## src/rtl/leve_axir_arb_if.sv

```systemverilog
// One AXI read-address + read-data channel pair, shared by both initiators and the target port.
interface leve_axir_arb_if #(
  parameter int ADDR_W = 64,
  parameter int DATA_W = 64,
  parameter int LEN_W  = 8
);
  logic              arvalid;
  logic              arready;
  logic [ADDR_W-1:0] araddr;
  logic [1:0]        arburst;
  logic [LEN_W-1:0]  arlen;
  logic              rvalid;
  logic              rready;
  logic [DATA_W-1:0] rdata;
  logic              rlast;

  modport master (
    output arvalid, araddr, arburst, arlen, rready,
    input  arready, rvalid, rdata, rlast
  );

  modport slave (
    input  arvalid, araddr, arburst, arlen, rready,
    output arready, rvalid, rdata, rlast
  );
endinterface

```

## src/rtl/leve_axir_arb.sv

```systemverilog
// Two-to-one AXI read arbiter: instruction (I) and data (D) initiators share one target read port,
// one transaction in flight, round-robin on ties, sticky RLAST/ARLEN mismatch flag.
module leve_axir_arb #(
  parameter int ADDR_W = 64,
  parameter int DATA_W = 64,
  parameter int LEN_W  = 8
) (
  input  logic                  clk,
  input  logic                  rst,
  leve_axir_arb_if.slave        i_bus,
  leve_axir_arb_if.slave        d_bus,
  leve_axir_arb_if.master       m_bus,
  output logic                  err_o
);

  typedef enum logic [1:0] {S_IDLE, S_ACC, S_ADDR, S_DATA} state_e;
  typedef enum logic {INIT_I = 1'b0, INIT_D = 1'b1} init_e;
  typedef logic [LEN_W:0] beat_t;

  state_e            state_q, state_d;
  init_e             gnt_q, gnt_d;
  init_e             last_q, last_d;
  init_e             win;
  logic              m_arvalid_q, m_arvalid_d;
  logic [ADDR_W-1:0] m_araddr_q, m_araddr_d;
  logic [1:0]        m_arburst_q, m_arburst_d;
  logic [LEN_W-1:0]  m_arlen_q, m_arlen_d;
  beat_t             beat_q, beat_d;
  logic              err_q, err_d;
  logic              gnt_rready;
  logic              r_hs;
  beat_t             len_ext;

  assign gnt_rready = (gnt_q == INIT_D) ? d_bus.rready : i_bus.rready;
  assign r_hs       = (state_q == S_DATA) && m_bus.rvalid && gnt_rready;
  assign len_ext    = {1'b0, m_arlen_q};

  // NOTE: sequential state uses non-blocking assignments so every register samples pre-edge values.
  always_ff @(posedge clk or posedge rst) begin
    if (rst) begin
      state_q     <= S_IDLE;
      gnt_q       <= INIT_I;
      last_q      <= INIT_D;
      m_arvalid_q <= 1'b0;
      m_araddr_q  <= '0;
      m_arburst_q <= '0;
      m_arlen_q   <= '0;
      beat_q      <= '0;
      err_q       <= 1'b0;
    end else begin
      state_q     <= state_d;
      gnt_q       <= gnt_d;
      last_q      <= last_d;
      m_arvalid_q <= m_arvalid_d;
      m_araddr_q  <= m_araddr_d;
      m_arburst_q <= m_arburst_d;
      m_arlen_q   <= m_arlen_d;
      beat_q      <= beat_d;
      err_q       <= err_d;
    end
  end

  always_comb begin
    win = INIT_I;
    if (i_bus.arvalid && d_bus.arvalid) begin
      win = (last_q == INIT_D) ? INIT_I : INIT_D;
    end else if (d_bus.arvalid) begin
      win = INIT_D;
    end
  end

  // NOTE: every next-state signal takes its hold value first so no path infers a latch.
  always_comb begin
    state_d     = state_q;
    gnt_d       = gnt_q;
    last_d      = last_q;
    m_arvalid_d = m_arvalid_q;
    m_araddr_d  = m_araddr_q;
    m_arburst_d = m_arburst_q;
    m_arlen_d   = m_arlen_q;
    beat_d      = beat_q;
    err_d       = err_q;
    unique case (state_q)
      S_IDLE: begin
        if (i_bus.arvalid || d_bus.arvalid) begin
          gnt_d   = win;
          state_d = S_ACC;
        end
      end
      S_ACC: begin
        m_araddr_d  = (gnt_q == INIT_D) ? d_bus.araddr  : i_bus.araddr;
        m_arburst_d = (gnt_q == INIT_D) ? d_bus.arburst : i_bus.arburst;
        m_arlen_d   = (gnt_q == INIT_D) ? d_bus.arlen   : i_bus.arlen;
        m_arvalid_d = 1'b1;
        state_d     = S_ADDR;
      end
      S_ADDR: begin
        if (m_arvalid_q && m_bus.arready) begin
          m_arvalid_d = 1'b0;
          beat_d      = '0;
          state_d     = S_DATA;
        end
      end
      S_DATA: begin
        if (r_hs) begin
          beat_d = beat_q + beat_t'(1);
          if (m_bus.rlast) begin
            last_d  = gnt_q;
            state_d = S_IDLE;
            if (beat_q != len_ext) err_d = 1'b1;
          end else if (beat_q == len_ext) begin
            // Overrun: more beats than ARLEN promised; keep draining until RLAST.
            err_d = 1'b1;
          end
        end
      end
      default: state_d = S_IDLE;
    endcase
  end

  always_comb begin
    i_bus.arready = (state_q == S_ACC) && (gnt_q == INIT_I);
    d_bus.arready = (state_q == S_ACC) && (gnt_q == INIT_D);
    i_bus.rvalid  = (state_q == S_DATA) && (gnt_q == INIT_I) && m_bus.rvalid;
    d_bus.rvalid  = (state_q == S_DATA) && (gnt_q == INIT_D) && m_bus.rvalid;
    i_bus.rdata   = m_bus.rdata;
    d_bus.rdata   = m_bus.rdata;
    i_bus.rlast   = m_bus.rlast;
    d_bus.rlast   = m_bus.rlast;
    m_bus.rready  = (state_q == S_DATA) && gnt_rready;
  end

  assign m_bus.arvalid = m_arvalid_q;
  assign m_bus.araddr  = m_araddr_q;
  assign m_bus.arburst = m_arburst_q;
  assign m_bus.arlen   = m_arlen_q;
  assign err_o         = err_q;

endmodule

```

## src/flat_wrapper.sv

```systemverilog
// flat-port wrapper written by rule: the top's interface ports become plain ports
module leve_axir_arb_flat 
#(
  parameter int ADDR_W = 64,
  parameter int DATA_W = 64,
  parameter int LEN_W  = 8
)
  (clk, rst, err_o, i_bus_arvalid, i_bus_araddr, i_bus_arburst, i_bus_arlen, i_bus_rready, i_bus_arready, i_bus_rvalid, i_bus_rdata, i_bus_rlast, d_bus_arvalid, d_bus_araddr, d_bus_arburst, d_bus_arlen, d_bus_rready, d_bus_arready, d_bus_rvalid, d_bus_rdata, d_bus_rlast, m_bus_arvalid, m_bus_araddr, m_bus_arburst, m_bus_arlen, m_bus_rready, m_bus_arready, m_bus_rvalid, m_bus_rdata, m_bus_rlast);
  leve_axir_arb_if #(.ADDR_W(ADDR_W), .DATA_W(DATA_W), .LEN_W(LEN_W)) i_bus_i ();
  leve_axir_arb_if #(.ADDR_W(ADDR_W), .DATA_W(DATA_W), .LEN_W(LEN_W)) d_bus_i ();
  leve_axir_arb_if #(.ADDR_W(ADDR_W), .DATA_W(DATA_W), .LEN_W(LEN_W)) m_bus_i ();
  input  logic clk;
  input  logic rst;
  output logic err_o;
  input wire logic [$bits(i_bus_i.arvalid)-1:0] i_bus_arvalid;
  input wire logic [$bits(i_bus_i.araddr)-1:0] i_bus_araddr;
  input wire logic [$bits(i_bus_i.arburst)-1:0] i_bus_arburst;
  input wire logic [$bits(i_bus_i.arlen)-1:0] i_bus_arlen;
  input wire logic [$bits(i_bus_i.rready)-1:0] i_bus_rready;
  output wire logic [$bits(i_bus_i.arready)-1:0] i_bus_arready;
  output wire logic [$bits(i_bus_i.rvalid)-1:0] i_bus_rvalid;
  output wire logic [$bits(i_bus_i.rdata)-1:0] i_bus_rdata;
  output wire logic [$bits(i_bus_i.rlast)-1:0] i_bus_rlast;
  input wire logic [$bits(d_bus_i.arvalid)-1:0] d_bus_arvalid;
  input wire logic [$bits(d_bus_i.araddr)-1:0] d_bus_araddr;
  input wire logic [$bits(d_bus_i.arburst)-1:0] d_bus_arburst;
  input wire logic [$bits(d_bus_i.arlen)-1:0] d_bus_arlen;
  input wire logic [$bits(d_bus_i.rready)-1:0] d_bus_rready;
  output wire logic [$bits(d_bus_i.arready)-1:0] d_bus_arready;
  output wire logic [$bits(d_bus_i.rvalid)-1:0] d_bus_rvalid;
  output wire logic [$bits(d_bus_i.rdata)-1:0] d_bus_rdata;
  output wire logic [$bits(d_bus_i.rlast)-1:0] d_bus_rlast;
  output wire logic [$bits(m_bus_i.arvalid)-1:0] m_bus_arvalid;
  output wire logic [$bits(m_bus_i.araddr)-1:0] m_bus_araddr;
  output wire logic [$bits(m_bus_i.arburst)-1:0] m_bus_arburst;
  output wire logic [$bits(m_bus_i.arlen)-1:0] m_bus_arlen;
  output wire logic [$bits(m_bus_i.rready)-1:0] m_bus_rready;
  input wire logic [$bits(m_bus_i.arready)-1:0] m_bus_arready;
  input wire logic [$bits(m_bus_i.rvalid)-1:0] m_bus_rvalid;
  input wire logic [$bits(m_bus_i.rdata)-1:0] m_bus_rdata;
  input wire logic [$bits(m_bus_i.rlast)-1:0] m_bus_rlast;
  assign i_bus_i.arvalid = i_bus_arvalid;
  assign i_bus_i.araddr = i_bus_araddr;
  assign i_bus_i.arburst = i_bus_arburst;
  assign i_bus_i.arlen = i_bus_arlen;
  assign i_bus_i.rready = i_bus_rready;
  assign i_bus_arready = i_bus_i.arready;
  assign i_bus_rvalid = i_bus_i.rvalid;
  assign i_bus_rdata = i_bus_i.rdata;
  assign i_bus_rlast = i_bus_i.rlast;
  assign d_bus_i.arvalid = d_bus_arvalid;
  assign d_bus_i.araddr = d_bus_araddr;
  assign d_bus_i.arburst = d_bus_arburst;
  assign d_bus_i.arlen = d_bus_arlen;
  assign d_bus_i.rready = d_bus_rready;
  assign d_bus_arready = d_bus_i.arready;
  assign d_bus_rvalid = d_bus_i.rvalid;
  assign d_bus_rdata = d_bus_i.rdata;
  assign d_bus_rlast = d_bus_i.rlast;
  assign m_bus_arvalid = m_bus_i.arvalid;
  assign m_bus_araddr = m_bus_i.araddr;
  assign m_bus_arburst = m_bus_i.arburst;
  assign m_bus_arlen = m_bus_i.arlen;
  assign m_bus_rready = m_bus_i.rready;
  assign m_bus_i.arready = m_bus_arready;
  assign m_bus_i.rvalid = m_bus_rvalid;
  assign m_bus_i.rdata = m_bus_rdata;
  assign m_bus_i.rlast = m_bus_rlast;
  leve_axir_arb #(.ADDR_W(ADDR_W), .DATA_W(DATA_W), .LEN_W(LEN_W)) u_core (.clk(clk), .rst(rst), .i_bus(i_bus_i), .d_bus(d_bus_i), .m_bus(m_bus_i), .err_o(err_o));
endmodule
```

## config.mk

```make
export PLATFORM = ihp-sg13g2
export DESIGN_NAME = leve_axir_arb_flat
export DESIGN_NICKNAME = d
export VERILOG_FILES = /design/src/rtl/leve_axir_arb_if.sv /design/src/rtl/leve_axir_arb.sv /design/src/flat_wrapper.sv
export SDC_FILE = /design/constraint.sdc
export NUM_CORES = 1
export LEC_CHECK = 0
export BUFFER_PORTS_ARGS = -buffer_cell sg13g2_buf_2
export CAP_MARGIN = 20
export CORE_MARGIN = 20
export CORE_UTILIZATION = 39
export CTS_CLUSTER_SIZE = 7
export DETAILED_ROUTE_END_ITERATION = 10
export PLACE_DENSITY = 0.79
export SLEW_MARGIN = 10
export SYNTH_ARGS = -nofsm -noshare
export SYNTH_HDL_FRONTEND = slang
export SYNTH_SLANG_ARGS = --single-unit
```

## constraint.sdc

```tcl
create_clock -name clk -period 2.34 [get_ports clk]
set_input_delay 0.585 -clock clk [delete_from_list [all_inputs] [get_ports clk]]
set_output_delay 0.585 -clock clk [all_outputs]
set_load 0.02 [all_outputs]
```

* Word level (Yosys, flattened, before mapping)
Cells that the tools add are included.
** Word-level totals
- Output and inout bits :: 211
- Bits in registers :: 89
- Bits of input ports :: 221
- Word-level logic and storage cells :: 63
** Cells by class
- $add $sub $neg :: 1
- Bitwise operators :: 1
- Mux-type cells :: 20
- Reductions and logical operators :: 22
- Equality and inequality tests :: 10
** Operators by type and width (count)
- $mux 64 :: 1
- $mux 9 :: 2
- $pmux 9 s2 :: 1
- $logic_and 1x1->1 :: 11
- $mux 2 :: 5
- $add 9x1->9 const B :: 1
- $eq 9x8->1 :: 1
- $ne 9x8->1 :: 1
- $mux 1 :: 8
- $mux 8 :: 1
- $ne 2x1->1 const B :: 4
- $pmux 2 s4 :: 1
- $reduce_and 4->1 :: 2
- $reduce_and 3->1 :: 2
- $reduce_bool 2->1 :: 3
- $eq 2x2->1 const B :: 2
- $reduce_and 2->1 :: 2
- $eq 2x1->1 const B :: 1
- $logic_not 2->1 :: 1
- $ne 2x2->1 const B :: 1
- $pmux 1 s2 :: 1
- $logic_or 1x1->1 :: 1
- $not 1->1 :: 1

* Longest topological paths before layout
Gate-level depths: netlist (run 1).
- Word-level depth :: 5
- Gate-level depth with buffers :: 7
- Mapped depth without buffers :: 4

* Worst setup path before layout (run 1)
No wires, ideal clock.
- Kind :: input-to-output
- Start point :: input port m_bus_rvalid
- End point :: output port d_bus_rvalid
- Path slack :: 0.837 ns
- Cell stages on the path :: 3
- Required time :: 1.755 ns
- Buffers on the path :: 1
- Arrival :: 0.918 ns
- Path through :: and3_1 buf_8 and2_1
** Between the ends
- Cells in the longest elaborated chain, start to end :: 1
** RTL lines
- from (decl) :: line flat_wrapper.sv:39 : input wire logic [$bits(m_bus_i.rvalid)-1:0] m_bus_rvalid;
- $logic_and 1x1->1 :: line leve_axir_arb.sv:125 : d_bus.rvalid = (state_q == S_DATA) && (gnt_q == INIT_D) && m_bus.rvalid;
- to (decl) :: line flat_wrapper.sv:30 : output wire logic [$bits(d_bus_i.rvalid)-1:0] d_bus_rvalid;
No other way between the ends.

* Final worst setup path (run 1)
- Start point :: register u_core.gnt_q
- End point :: output port m_bus_rready
** Between the ends
- Cells in the longest elaborated chain, start to end :: 2
** RTL lines
- from (decl) :: line leve_axir_arb.sv:21 : init_e gnt_q, gnt_d;
- from (signal assigned) :: line leve_axir_arb.sv:52 : gnt_q <= gnt_d;
- $mux 1 :: line leve_axir_arb.sv:34 : assign gnt_rready = (gnt_q == INIT_D) ? d_bus.rready : i_bus.rready;
- $logic_and 1x1->1 :: line leve_axir_arb.sv:130 : m_bus.rready = (state_q == S_DATA) && gnt_rready;
- to (decl) :: line flat_wrapper.sv:37 : output wire logic [$bits(m_bus_i.rready)-1:0] m_bus_rready;
No other way between the ends.

==> results by group, run 1 <==
STA
  – Endpoints failing setup: 0
  – Setup_tns: 0 ns
  – RSZ-0062 raised after global routing: false
  – Tcrit/Tclk final: 75.79%
  – Relative slew margins: 81.71%
  – Max Slew Vio Count: 0
  – Final hold vios: 0
  – Actual slew at the worst max-slew pin: between 0.4 and 0.5 ns
  – Tmin final: between 1.5 and 2 ns
  – Max Clk Rate: roughly 560 MHz
  – Max-fanout violation count: 1
  – Worst Skew: 0.01142 ns

Clock tree
  – CTS Buffer Depth: 2
  – Htree depth: 4
  – Post-CTS Setup Repair Bufs: 0
  – Root Driver: buf_8
  – Worst skew pair latency: 0.30 ns
  – CTS resizes: 0
  – Total clock sinks: 89
  – Hold-fix buffer count after cts: 0
  – CTS tree: done
  – CTS Buf Count: 17
  – Worst-path clk slew: roughly 0.030 ns

Routing
  – Starting DRT DRC Count: 163
  – DRC: 0
  – DRT Wirelength: around 23 mm
  – Via count: 4377
  – Via/cell ratio: between 5 and 6
  – DR pass1 iterations: 4
  – WL per Instance: 28.77 µm
  – Final ANT Viol Nets: 0

Setup path
  – Worst r2r src: u_core.state_q[1]$_DFFE_PP0P_
  – Max stage delay on crit path: 0.25 ns
  – Worst setup path class: reg2out
  – CP max FO: 8
  – CP startpoint: u_core.gnt_q$_DFFE_PP0P_
  – Worst path cell trace: buf_1 -> mux2_2 -> nor2b_1 -> buf_2
  – Slowest-stage cell, CP: mux2_2
  – Arrival time at the worst endpoint: between 1 and 1.5 ns
  – Critical Path End Type: primary output
  – CP Launch Type: register
  – CP top delay family: buffers and inverters
  – WP data required: around 1.8 ns
  – Worst path bufs/invs: 2

GRT
  – First-pass GRT wire length: ~33 mm
  – Remaining global-route overflow: 0
  – Vias in the first global route: approximately 4600
  – Total GRT Usage: between 7 and 8%
  – Antenna violations before repair: 0
  – Largest net degree at the start of global routing: 17

Min path
  – Hold_sp: u_core.m_bus.araddr[20]$_DFFE_PP0P_
  – Hold Crit Class: reg2reg

Finish
  – Cell area after layout: 11250 µm²
  – Ant. Diodes: 0
  – Filler cells: 1371
  – Fin util: 48.45%
  – NumNets Final: between 1000 and 1500
  – Area Overhead vs Synth: 21.45%
  – Share of cells above drive strength 1: 32.38%

Place
  – IO buf count: around 240
  – Hpwl dp: between 15 and 20 mm
  – Dpl cell area: about 10000 µm²
  – GPL Wtd Cong: between 0.6 and 0.7

Yosys
  – Mapped Cells: about 650
  – Avg Inst Size Synth: about 14 µm²
  – Register area share after synthesis: a little under half
  – Yosys cell types: 29
  – Net Count, Synth: about 870
  – Yosys warns: 1
  – Cell area after synthesis: between 9000 and 10000 µm²
  – Yosys reg bits: a little under 90

Floorplan
  – Tapcells: 0
  – Row count: 40
  – Initial Utilization: about two fifths
  – Core area: 23220 µm²
  – DIE HEIGHT: slightly below 200 µm
  – Die ar.: about 38000 µm²
  – Die width: approximately 190 µm
  – I/O pin cnt: approximately 430

Run
  – Maxcap violations: 0

Power
  – Pwr dens: 591.3 nW/µm²
  – Cell leakage power: around 830 nW
  – Worst vdd ir: between 6 and 7 mV

Status
  – Violated checks: max-fanout violations
  – Status: finished with violations
-- report_power, final --
group          total (mW)  internal [mW]  switching, mW
combinational        2.09          0.844           1.24
clock                1.50           1.03          0.466
sequential           3.07           2.82          0.250
-- cell type report --
cell class	instances	area [µm²]	area share (%)
flip-flops and latches	89	4360	38.75
multi-input cells	377	3384	30.08
repair buffers	309	2680	23.82
clock buffers	17	749.3	6.660
inverters	7	39.92	0.3548
clock inverters	7	38.10	0.3387
-- synth_stat cells --
library cell / n / area share (%)
nand3_1: 6 / 0.59
inv_2: 1 / 0.078
or4_1: 1 / 0.16
and3_2: 1 / 0.14
nor3_1: 2 / 0.20
nand3b_1: 2 / 0.27
nand4_1: 1 / 0.12
inv_1: 6 / 0.35
and2_1: 80 / 7.8
buf_2: 23 / 2.3
nor2_1: 80 / 6.3
a21o_1: 2 / 0.27
buf_1: 139 / 11
xnor2_1: 8 / 1.3
a22oi_1: 3 / 0.35
nand2_1: 7 / 0.55
a21oi_1: 156 / 15
buf_8: 8 / 2.0
buf_4: 2 / 0.31
dfrbpq_1: 89 / 47
mux2_2: 1 / 0.22
buf_16: 1 / 0.49
and3_1: 2 / 0.27
and4_1: 2 / 0.31
mux2_1: 2 / 0.39
o21ai_1: 14 / 1.4
nor2b_1: 3 / 0.29
nand2b_1: 3 / 0.29
or2_1: 1 / 0.098
-- worst min-delay path: stages, from the launching register on --
cell,delay (ns)
dfrbpq_1,0.18
nor2_1,0.06
a21oi_1,0.03
-- flip-flops by register name (all words and copies together) (netlist names) --
signal,flops
u_core.m_bus.arvalid,1
u_core.err_o,1
u_core.gnt_q,1
u_core.m_bus.arlen,8
u_core.beat_q,9
u_core.last_q,1
u_core.m_bus.arburst,2
u_core.m_bus.araddr,64
u_core.state_q,2
-- per-stage QoR --
| stage | power [mW] | worst slack (ns) | hold WS (ns) | instances |
|---|---|---|---|---|
| 2_1_floorplan | 4.527 | 0.009010 | 0.2912 | 646 |
| 3_3_place_gp | 5.136 | 0.7466 | 0.2906 | 782 |
| 3_5_place_dp | 5.187 | 0.7363 | 0.2942 | 782 |
| 4_1_cts | 6.712 | 0.5382 | 0.3034 | 806 |
| 5_1_grt | 7.030 | 0.4993 | 0.3115 | 806 |
| 6_report | 6.653 | 0.5665 | 0.3001 | 806 |
-- layout by cell type, fill, tap and decap left out, drive strengths merged, types with 6 or more instances in the layout --
cell type / instances
a21oi: 156
nand3: 6
inv: 14
nand2: 7
dfrbpq: 89
xnor2: 8
buf: 326
o21ai: 14
and2: 80
nor2: 80
-- worst paths after layout --
| kind | to | slack, ns | depth (start not counted) |
|---|---|---|---|
| worst max register to register | u_core.m_bus.araddr[31]$_DFFE_PP0P_ | 0.92 | 6 |
| worst min register to register | u_core.m_bus.araddr[20]$_DFFE_PP0P_ | 0.30 | 2 |
| worst max-delay path | m_bus_rready | 0.57 | 4 |
| max in group asynchronous | u_core.m_bus.araddr[45]$_DFFE_PP0P_ | 1.22 | 4 |
| worst min-delay path | u_core.m_bus.araddr[20]$_DFFE_PP0P_ | 0.30 | 2 |
| min in group asynchronous | u_core.m_bus.araddr[21]$_DFFE_PP0P_ | 0.64 | 2 |
-- layer usage --
metal	wire (µm)	global-route usage, %	vias to the layer above
Metal5	17	0	-
Metal4	343	0.3352	2
Metal2	11100	17.00	1945
Metal3	11730	14.80	54
Metal1	-	-	2376
-- cells by family (layout without fill, tap and decap cells) --
| group | count (synthesis) | in the layout | synth area share (%) |
|---|---|---|---|
| xor+xnor | 8 | 8 | 1.253 |
| flops | 89 | 89 | 47.06 |
| simple gates | 191 | 191 | 17.39 |
| mux | 3 | 3 | 0.6071 |
| buf+inv | 180 | 340 | 16.41 |
| compound gates | 175 | 175 | 17.27 |
Note: power is estimated with default switching activity, not from simulation.
==> inputs of run 2 (changes only) <==
--- a/config.mk
+++ b/config.mk
@@ -5,13 +5,14 @@
 export SDC_FILE = /design/constraint.sdc
 export NUM_CORES = 1
 export LEC_CHECK = 0
+export ABC_AREA = 1
 export BUFFER_PORTS_ARGS = -buffer_cell sg13g2_buf_2
 export CAP_MARGIN = 20
 export CORE_MARGIN = 20
-export CORE_UTILIZATION = 39
+export CORE_UTILIZATION = 42
 export CTS_CLUSTER_SIZE = 7
 export DETAILED_ROUTE_END_ITERATION = 10
-export PLACE_DENSITY = 0.79
+export PLACE_DENSITY = 0.83
 export SLEW_MARGIN = 10
 export SYNTH_ARGS = -nofsm -noshare
 export SYNTH_HDL_FRONTEND = slang
==> constraint.sdc (replaced) <==
create_clock -name clk -period 1.73 [get_ports clk]
set_input_delay 0.4325 -clock clk [delete_from_list [all_inputs] [get_ports clk]]
set_output_delay 0.4325 -clock clk [all_outputs]
set_load 0.02 [all_outputs]
==> run 2 against run 1 <==
  * Routed wire length increased by 2.2%
  * Global-route usage increased by 1.2 points
  * Combinational power increased by 50%
  * Highest routed layer is now Metal4
  * Critical path type unchanged
  * The run still ends with max-fanout violations unresolved
  * Clock skew about the same
  * Largest power group unchanged
  * Cell count decreased by 0.74%
  * Clock power increased by 35%
  * Sequential share of layout area increased by 1.3 points
  * Sequential cell count unchanged
  * Largest cell class unchanged
  * Die area decreased by 10%
  * Worst setup slack got worse by 0.35 ns
==> results by group, run 2 <==
Status
  – Status: finished with violations
  – Violated checks: max-fanout violations

STA
  – Max Slew Vio Count: 0
  – Relative slew margins: 90.65%
  – Worst Skew: 0.01135 ns
  – Tmin final: approximately 1.5 ns
  – Max Clk Rate: about 660 MHz
  – Tcrit/Tclk final: between 80 and 90%
  – Final hold vios: 0
  – Endpoints failing setup: 0
  – Setup_tns: 0 ns
  – Max-fanout violation count: 1
  – PnR worst setup slack: approximately 0.21 ns
  – Actual slew at the worst max-slew pin: roughly 0.23 ns
  – RSZ-0062 raised after global routing: false

Routing
  – Via count: about 4400
  – Starting DRT DRC Count: 165
  – DRC: 0
  – DRT Wirelength: around 24 mm
  – WL per Instance: ~30 µm
  – Final ANT Viol Nets: 0
  – Via/cell ratio: roughly 5.6
  – DR pass1 iterations: 4

Clock tree
  – Hold-fix buffer count after cts: 0
  – Worst-path clk slew: 0.03 ns
  – Worst skew pair latency: approximately 0.3 ns
  – Root Driver: buf_8
  – Htree depth: 4
  – CTS tree: done
  – Total clock sinks: 89
  – CTS Buf Count: 17
  – CTS resizes: 0
  – Post-CTS Setup Repair Bufs: 0
  – CTS Buffer Depth: 2

Finish
  – Most common cell after layout, fill and taps aside: buf_2
  – Area Overhead vs Synth: 25.43%
  – Ant. Diodes: 0
  – Share of cells above drive strength 1: between 30% and 40%
  – Number of flip-flops in the largest register: 64
  – Most frequent cells in the layout: 243 x buf_2, 214 x nand2_1, 89 x dfrbpq_1
  – Cell area after layout: 10890 µm²
  – NumNets Final: just over 1000
  – Post-Layout Cell Count: 800
  – Filler cells: 1132

Yosys
  – Register area share after synthesis: roughly 50%
  – Net Count, Synth: 861
  – Yosys reg bits: 89
  – Yosys cell types: 26
  – Mapped Cells: between 600 and 700
  – Xor/xnor cell area share of the yosys netlist: 0.8358%
  – Avg Inst Size Synth: roughly 14 µm²
  – Top post-synthesis cells by area: dfrbpq_1 50%, nand2_1 18%, buf_1 12%
  – Mux contribution to synthesized area: 0%
  – Simple-gate share of the synthesized area: between 30% and 40%
  – Yosys top cell by area: dfrbpq_1
  – Most common cell in the netlist: nand2_1
  – Post-synthesis compound-gate area fraction: under 10%
  – Post-synth top flop: dfrbpq_1
  – Most frequent cells after synthesis: 214 x nand2_1, 143 x buf_1, 89 x dfrbpq_1
  – Main combinational cell family by area after synthesis: simple AND/OR/NAND/NOR gates
  – Yosys top cell area share: about half
  – Yosys warns: 1
  – Cell area after synthesis: around 8700 µm²

Floorplan
  – DIE HEIGHT: roughly 180 µm
  – Row count: 37
  – I/O pin cnt: between 400 and 500
  – Die width: 183.8 µm
  – Die ar.: about 34000 µm²
  – Core area: ~20000 µm²
  – Tapcells: 0
  – Initial Utilization: a little over two fifths

GRT
  – Antenna violations before repair: 0
  – Total GRT Usage: just over 9%
  – First-pass GRT wire length: around 34 mm
  – Largest net degree at the start of global routing: 17
  – Remaining global-route overflow: 0
  – Vias in the first global route: 4769

Setup path
  – WP data required: ~1.3 ns
  – Arrival time at the worst endpoint: between 1 and 1.5 ns
  – Max stage delay on crit path: approximately 0.23 ns
  – Worst r2r src: u_core.state_q[0]$_DFFE_PP0P_
  – CP dominant cell by count: nor2_2
  – CP max FO: 7
  – Reg2Reg Depth: 9
  – CP Launch Type: register
  – Critical Path End Type: primary output
  – CP startpoint: u_core.state_q[0]$_DFFE_PP0P_
  – Slowest-stage cell, CP: dfrbpq_1
  – Worst path cell trace: inv_1 -> nor2_2 -> inv_2 -> nor2_2 -> buf_2
  – Worst setup path class: reg2out

Min path
  – Hold Path Depth: 2
  – Hold_sp: u_core.err_o$_DFFE_PP0P_
  – Hold Crit Class: reg2reg

Place
  – IO buf count: 239
  – Dpl cell area: 10100 µm²
  – Placement Setup Slack: about 0.38 ns
  – Hpwl dp: between 15 and 20 mm
  – Placed Instances: between 700 and 800
  – GPL Wtd Cong: approximately 0.60

Power
  – Total chip power: around 9.7 mW
  – Cell leakage power: roughly 650 nW
  – Pwr dens: between 800 and 900 nW/µm²
  – Worst vdd ir: approximately 25 mV

Run
  – Maxcap violations: 0
-- run 2: cell types whose count changed after synthesis, moves of 8 or more --
cell	previous run	this run
xnor2_1	8	0
nor2_1	80	8
buf_8	8	0
nand2_1	7	214
nand3_1	6	75
and2_1	80	1
a21oi_1	156	6
inv_1	6	29
buf_2	23	9
-- run 2: worst max-delay path, delay by kind of cell (launching register included) --
kind | cells | cell delay, ns
buffers and inverters | 3 | 0.30
DFF | 1 | 0.23
and+or+nand+nor | 2 | 0.25
-- run 2: metal layers --
metal	vias up	part of all wire (%)	wire (µm)	GRT usage (%)
Metal5	-	0	0	0
Metal4	0	1.7	395	0.3628
Metal3	66	48	11450	16.24
Metal2	2099	50	11850	20.83
Metal1	2283	-	-	-
-- run 2: area by class of cell --
class | instances | area, µm² | share of cell area (%)
clock buffer | 17 | 749.3 | 6.880
clock inverter | 7 | 38.10 | 0.3498
inverter | 33 | 192.3 | 1.766
multi-input combinational | 365 | 2999 | 27.54
sequential | 89 | 4360 | 40.03
timing repair buffer | 289 | 2553 | 23.44
-- run 2: through the flow --
stage | hold WS, ns | utilization, %
floorplan | 0.2657 | -
global placement | 0.2925 | 50.34
detailed placement | 0.3086 | 50.34
CTS | 0.2987 | 54.26
global route | 0.2831 | 54.26
finish | 0.3163 | 54.26
-- run 2: logic make-up (layout without fill, tap and decap cells) --
family                 after synthesis  count (layout)
flip-flops                          89              89
buffers and inverters              186             346
XOR/XNOR                             5               5
AND/OR/NAND/NOR                    330             330
AO/OA/AOI/OAI                       30              30
-- run 2: final timing paths --
path / endpoint / slack, ns
hold reg to reg: u_core.err_o$_DFFE_PP0P_ / 0.32
max in group asynchronous: u_core.gnt_q$_DFFE_PP0P_ / 0.85
setup reg to reg: u_core.m_bus.araddr[22]$_DFFE_PP0P_ / 0.39
hold / removal: u_core.err_o$_DFFE_PP0P_ / 0.32
setup / recovery: d_bus_arready / 0.21
min in group asynchronous: u_core.m_bus.araddr[10]$_DFFE_PP0P_ / 0.40
-- run 2: where the power goes --
group	internal (mW)	total (mW)	switching, mW
combinational	1.22	3.14	1.92
clock	1.39	2.03	0.633
sequential	4.14	4.52	0.383
==> inputs of run 3 (changes only) <==
--- a/config.mk
+++ b/config.mk
@@ -8,11 +8,13 @@
 export ABC_AREA = 1
 export BUFFER_PORTS_ARGS = -buffer_cell sg13g2_buf_2
 export CAP_MARGIN = 20
+export CELL_PAD_IN_SITES_DETAIL_PLACEMENT = 0
+export CELL_PAD_IN_SITES_GLOBAL_PLACEMENT = 2
 export CORE_MARGIN = 20
-export CORE_UTILIZATION = 42
+export CORE_UTILIZATION = 22
 export CTS_CLUSTER_SIZE = 7
 export DETAILED_ROUTE_END_ITERATION = 10
-export PLACE_DENSITY = 0.83
+export PLACE_DENSITY_LB_ADDON = 0.1
 export SLEW_MARGIN = 10
 export SYNTH_ARGS = -nofsm -noshare
 export SYNTH_HDL_FRONTEND = slang
==> run 3 against run 2 <==
  * Clock skew rose by 0.0028 ns
  * The flow still finishes with violations (max-fanout violations)
  * Highest routed layer unchanged
  * Clock power rose by 2%
  * Total power rose by 0.66%
==> results by group, run 3 (synthesis results as in run 2) <==
Status
  – Status: finished with violations
  – Violated checks: max-fanout violations

Finish
  – Most frequent cells in the layout: 249 x buf_2, 214 x nand2_1, 89 x dfrbpq_1
  – NumNets Final: just over 1000
  – Most common cell after layout, fill and taps aside: buf_2
  – Area Overhead vs Synth: 25.64%
  – Number of flip-flops in the largest register: 64
  – Ant. Diodes: 0
  – Share of cells above drive strength 1: between 30% and 40%
  – Post-Layout Cell Count: 801

Clock tree
  – Total clock sinks: 89
  – CTS Buf Count: 17
  – Htree depth: 4
  – CTS Buffer Depth: 2
  – CTS tree: done
  – CTS resizes: 0
  – Root Driver: buf_8
  – Worst skew pair latency: between 0.3 and 0.4 ns
  – Worst-path clk slew: 0.03 ns
  – Post-CTS Setup Repair Bufs: 0
  – Hold-fix buffer count after cts: 0

STA
  – Max-fanout violation count: 1
  – RSZ-0062 raised after global routing: false
  – Tmin final: 1.547 ns
  – Tcrit/Tclk final: about nine tenths
  – Final hold vios: 0
  – Actual slew at the worst max-slew pin: ~0.26 ns
  – Relative slew margins: roughly nine tenths
  – Max Slew Vio Count: 0
  – Worst Skew: approximately 0.014 ns
  – Max Clk Rate: ~650 MHz
  – Endpoints failing setup: 0
  – Setup_tns: 0 ns

Place
  – Hpwl dp: between 20 and 25 mm
  – IO buf count: around 240
  – Placed Instances: 777
  – GPL Wtd Cong: ~0.6

GRT
  – Antenna violations before repair: 0
  – Vias in the first global route: roughly 5000
  – First-pass GRT wire length: just under 40 mm
  – Largest net degree at the start of global routing: 17
  – Total GRT Usage: about 6.3%
  – Remaining global-route overflow: 0

Routing
  – DRC: 0
  – DR pass1 iterations: 4
  – Via count: between 4000 and 5000
  – Via/cell ratio: about 5.5
  – Starting DRT DRC Count: approximately 170
  – DR WL Metal4: just over 300 µm
  – Routed length on Metal2: between 10 and 15 mm
  – Routed length on Metal3: roughly 13 mm
  – DRT Wirelength: approximately 27 mm
  – WL per Instance: about 34 µm
  – Final ANT Viol Nets: 0

Setup path
  – CP dominant cell by count: nor2_2
  – Critical Path End Type: primary output
  – CP top delay family: buffers and inverters
  – CP max FO: 7
  – Worst path bufs/invs: 3
  – CP Launch Type: register
  – Worst path cell trace: inv_1 -> nor2_2 -> inv_2 -> nor2_2 -> buf_2
  – Worst setup path class: reg2out
  – Max stage delay on crit path: around 0.25 ns
  – WP data required: 1.30 ns
  – Arrival time at the worst endpoint: between 1 and 1.5 ns
  – Slowest-stage cell, CP: dfrbpq_1

Run
  – Maxcap violations: 0

Floorplan
  – Tapcells: 0
  – Die width: approximately 240 µm
  – I/O pin cnt: around 430
  – Core area: between 30000 and 40000 µm²
  – Die ar.: ~57000 µm²
  – Row count: around 50
  – Initial Utilization: 22.72%
  – DIE HEIGHT: around 240 µm

Power
  – Pwr dens: a little under 900 nW/µm²
  – Worst vdd ir: 17.59 mV
  – Cell leakage power: roughly 1800 nW

Min path
  – Hold Crit Class: reg2reg
==> run 3: through the flow <==
step | power, mW | worst slack, ns | hold slack [ns] | cell area, µm² | util, %
4_1_cts | 9.937 | 0.1135 | 0.2601 | 10910 | 28.55
3_5_place_dp | 7.823 | 0.4028 | 0.2909 | 10120 | 26.49
2_1_floorplan | 6.463 | 0.3132 | 0.2657 | 8686 | -
6_report | 9.753 | 0.1828 | 0.2984 | 10910 | 28.55
3_3_place_gp | 7.827 | 0.4173 | 0.2966 | 10120 | 26.49
5_1_grt | 10.41 | 0.009331 | 0.2388 | 10910 | 28.55
==> run 3: worst paths after layout <==
check | from | to | slack [ns] | cells past startpoint
worst min-delay path | u_core.last_q$_DFFE_PP1P_ | u_core.last_q$_DFFE_PP1P_ | 0.30 | 2
worst max-delay path | u_core.state_q[0]$_DFFE_PP0P_ | i_bus_arready | 0.18 | 5
worst max register to register | u_core.state_q[0]$_DFFE_PP0P_ | u_core.m_bus.araddr[19]$_DFFE_PP0P_ | 0.45 | 8
min in group asynchronous | rst | u_core.m_bus.araddr[9]$_DFFE_PP0P_ | 0.42 | 2
worst min register to register | u_core.last_q$_DFFE_PP1P_ | u_core.last_q$_DFFE_PP1P_ | 0.30 | 2
max in group asynchronous | rst | u_core.m_bus.araddr[48]$_DFFE_PP0P_ | 0.83 | 4
==> run 3: power by group <==
part	switching, mW	internal [mW]
logic	1.92	1.23
registers	0.383	4.14
clock network	0.677	1.40
total	2.98	6.77
==> run 3: tightest hold or removal path, stage by stage (launching register included) <==
cell and delay [ns]:
dfrbpq_1 0.18, nand2_1 0.04, o21ai_1 0.04
==> run 3: layout make-up <==
type	instances	area [µm²]
fill	2682	27310
sequential	89	4360
multi-input combinational	365	2999
timing repair buffer	290	2571
clock buffer	17	749.3
inverter	33	192.3
clock inverter	7	38.10
==> run 3: routing by layer <==
| layer | vias to the layer above | share of wire (%) | track usage, % |
|---|---|---|---|
| Metal3 | 69 | 48 | 10.99 |
| Metal2 | 2066 | 50 | 14.34 |
| Metal4 | 0 | 1.1 | 0.2427 |
| Metal1 | 2283 | - | - |
| Metal5 | - | 0 | 0 |
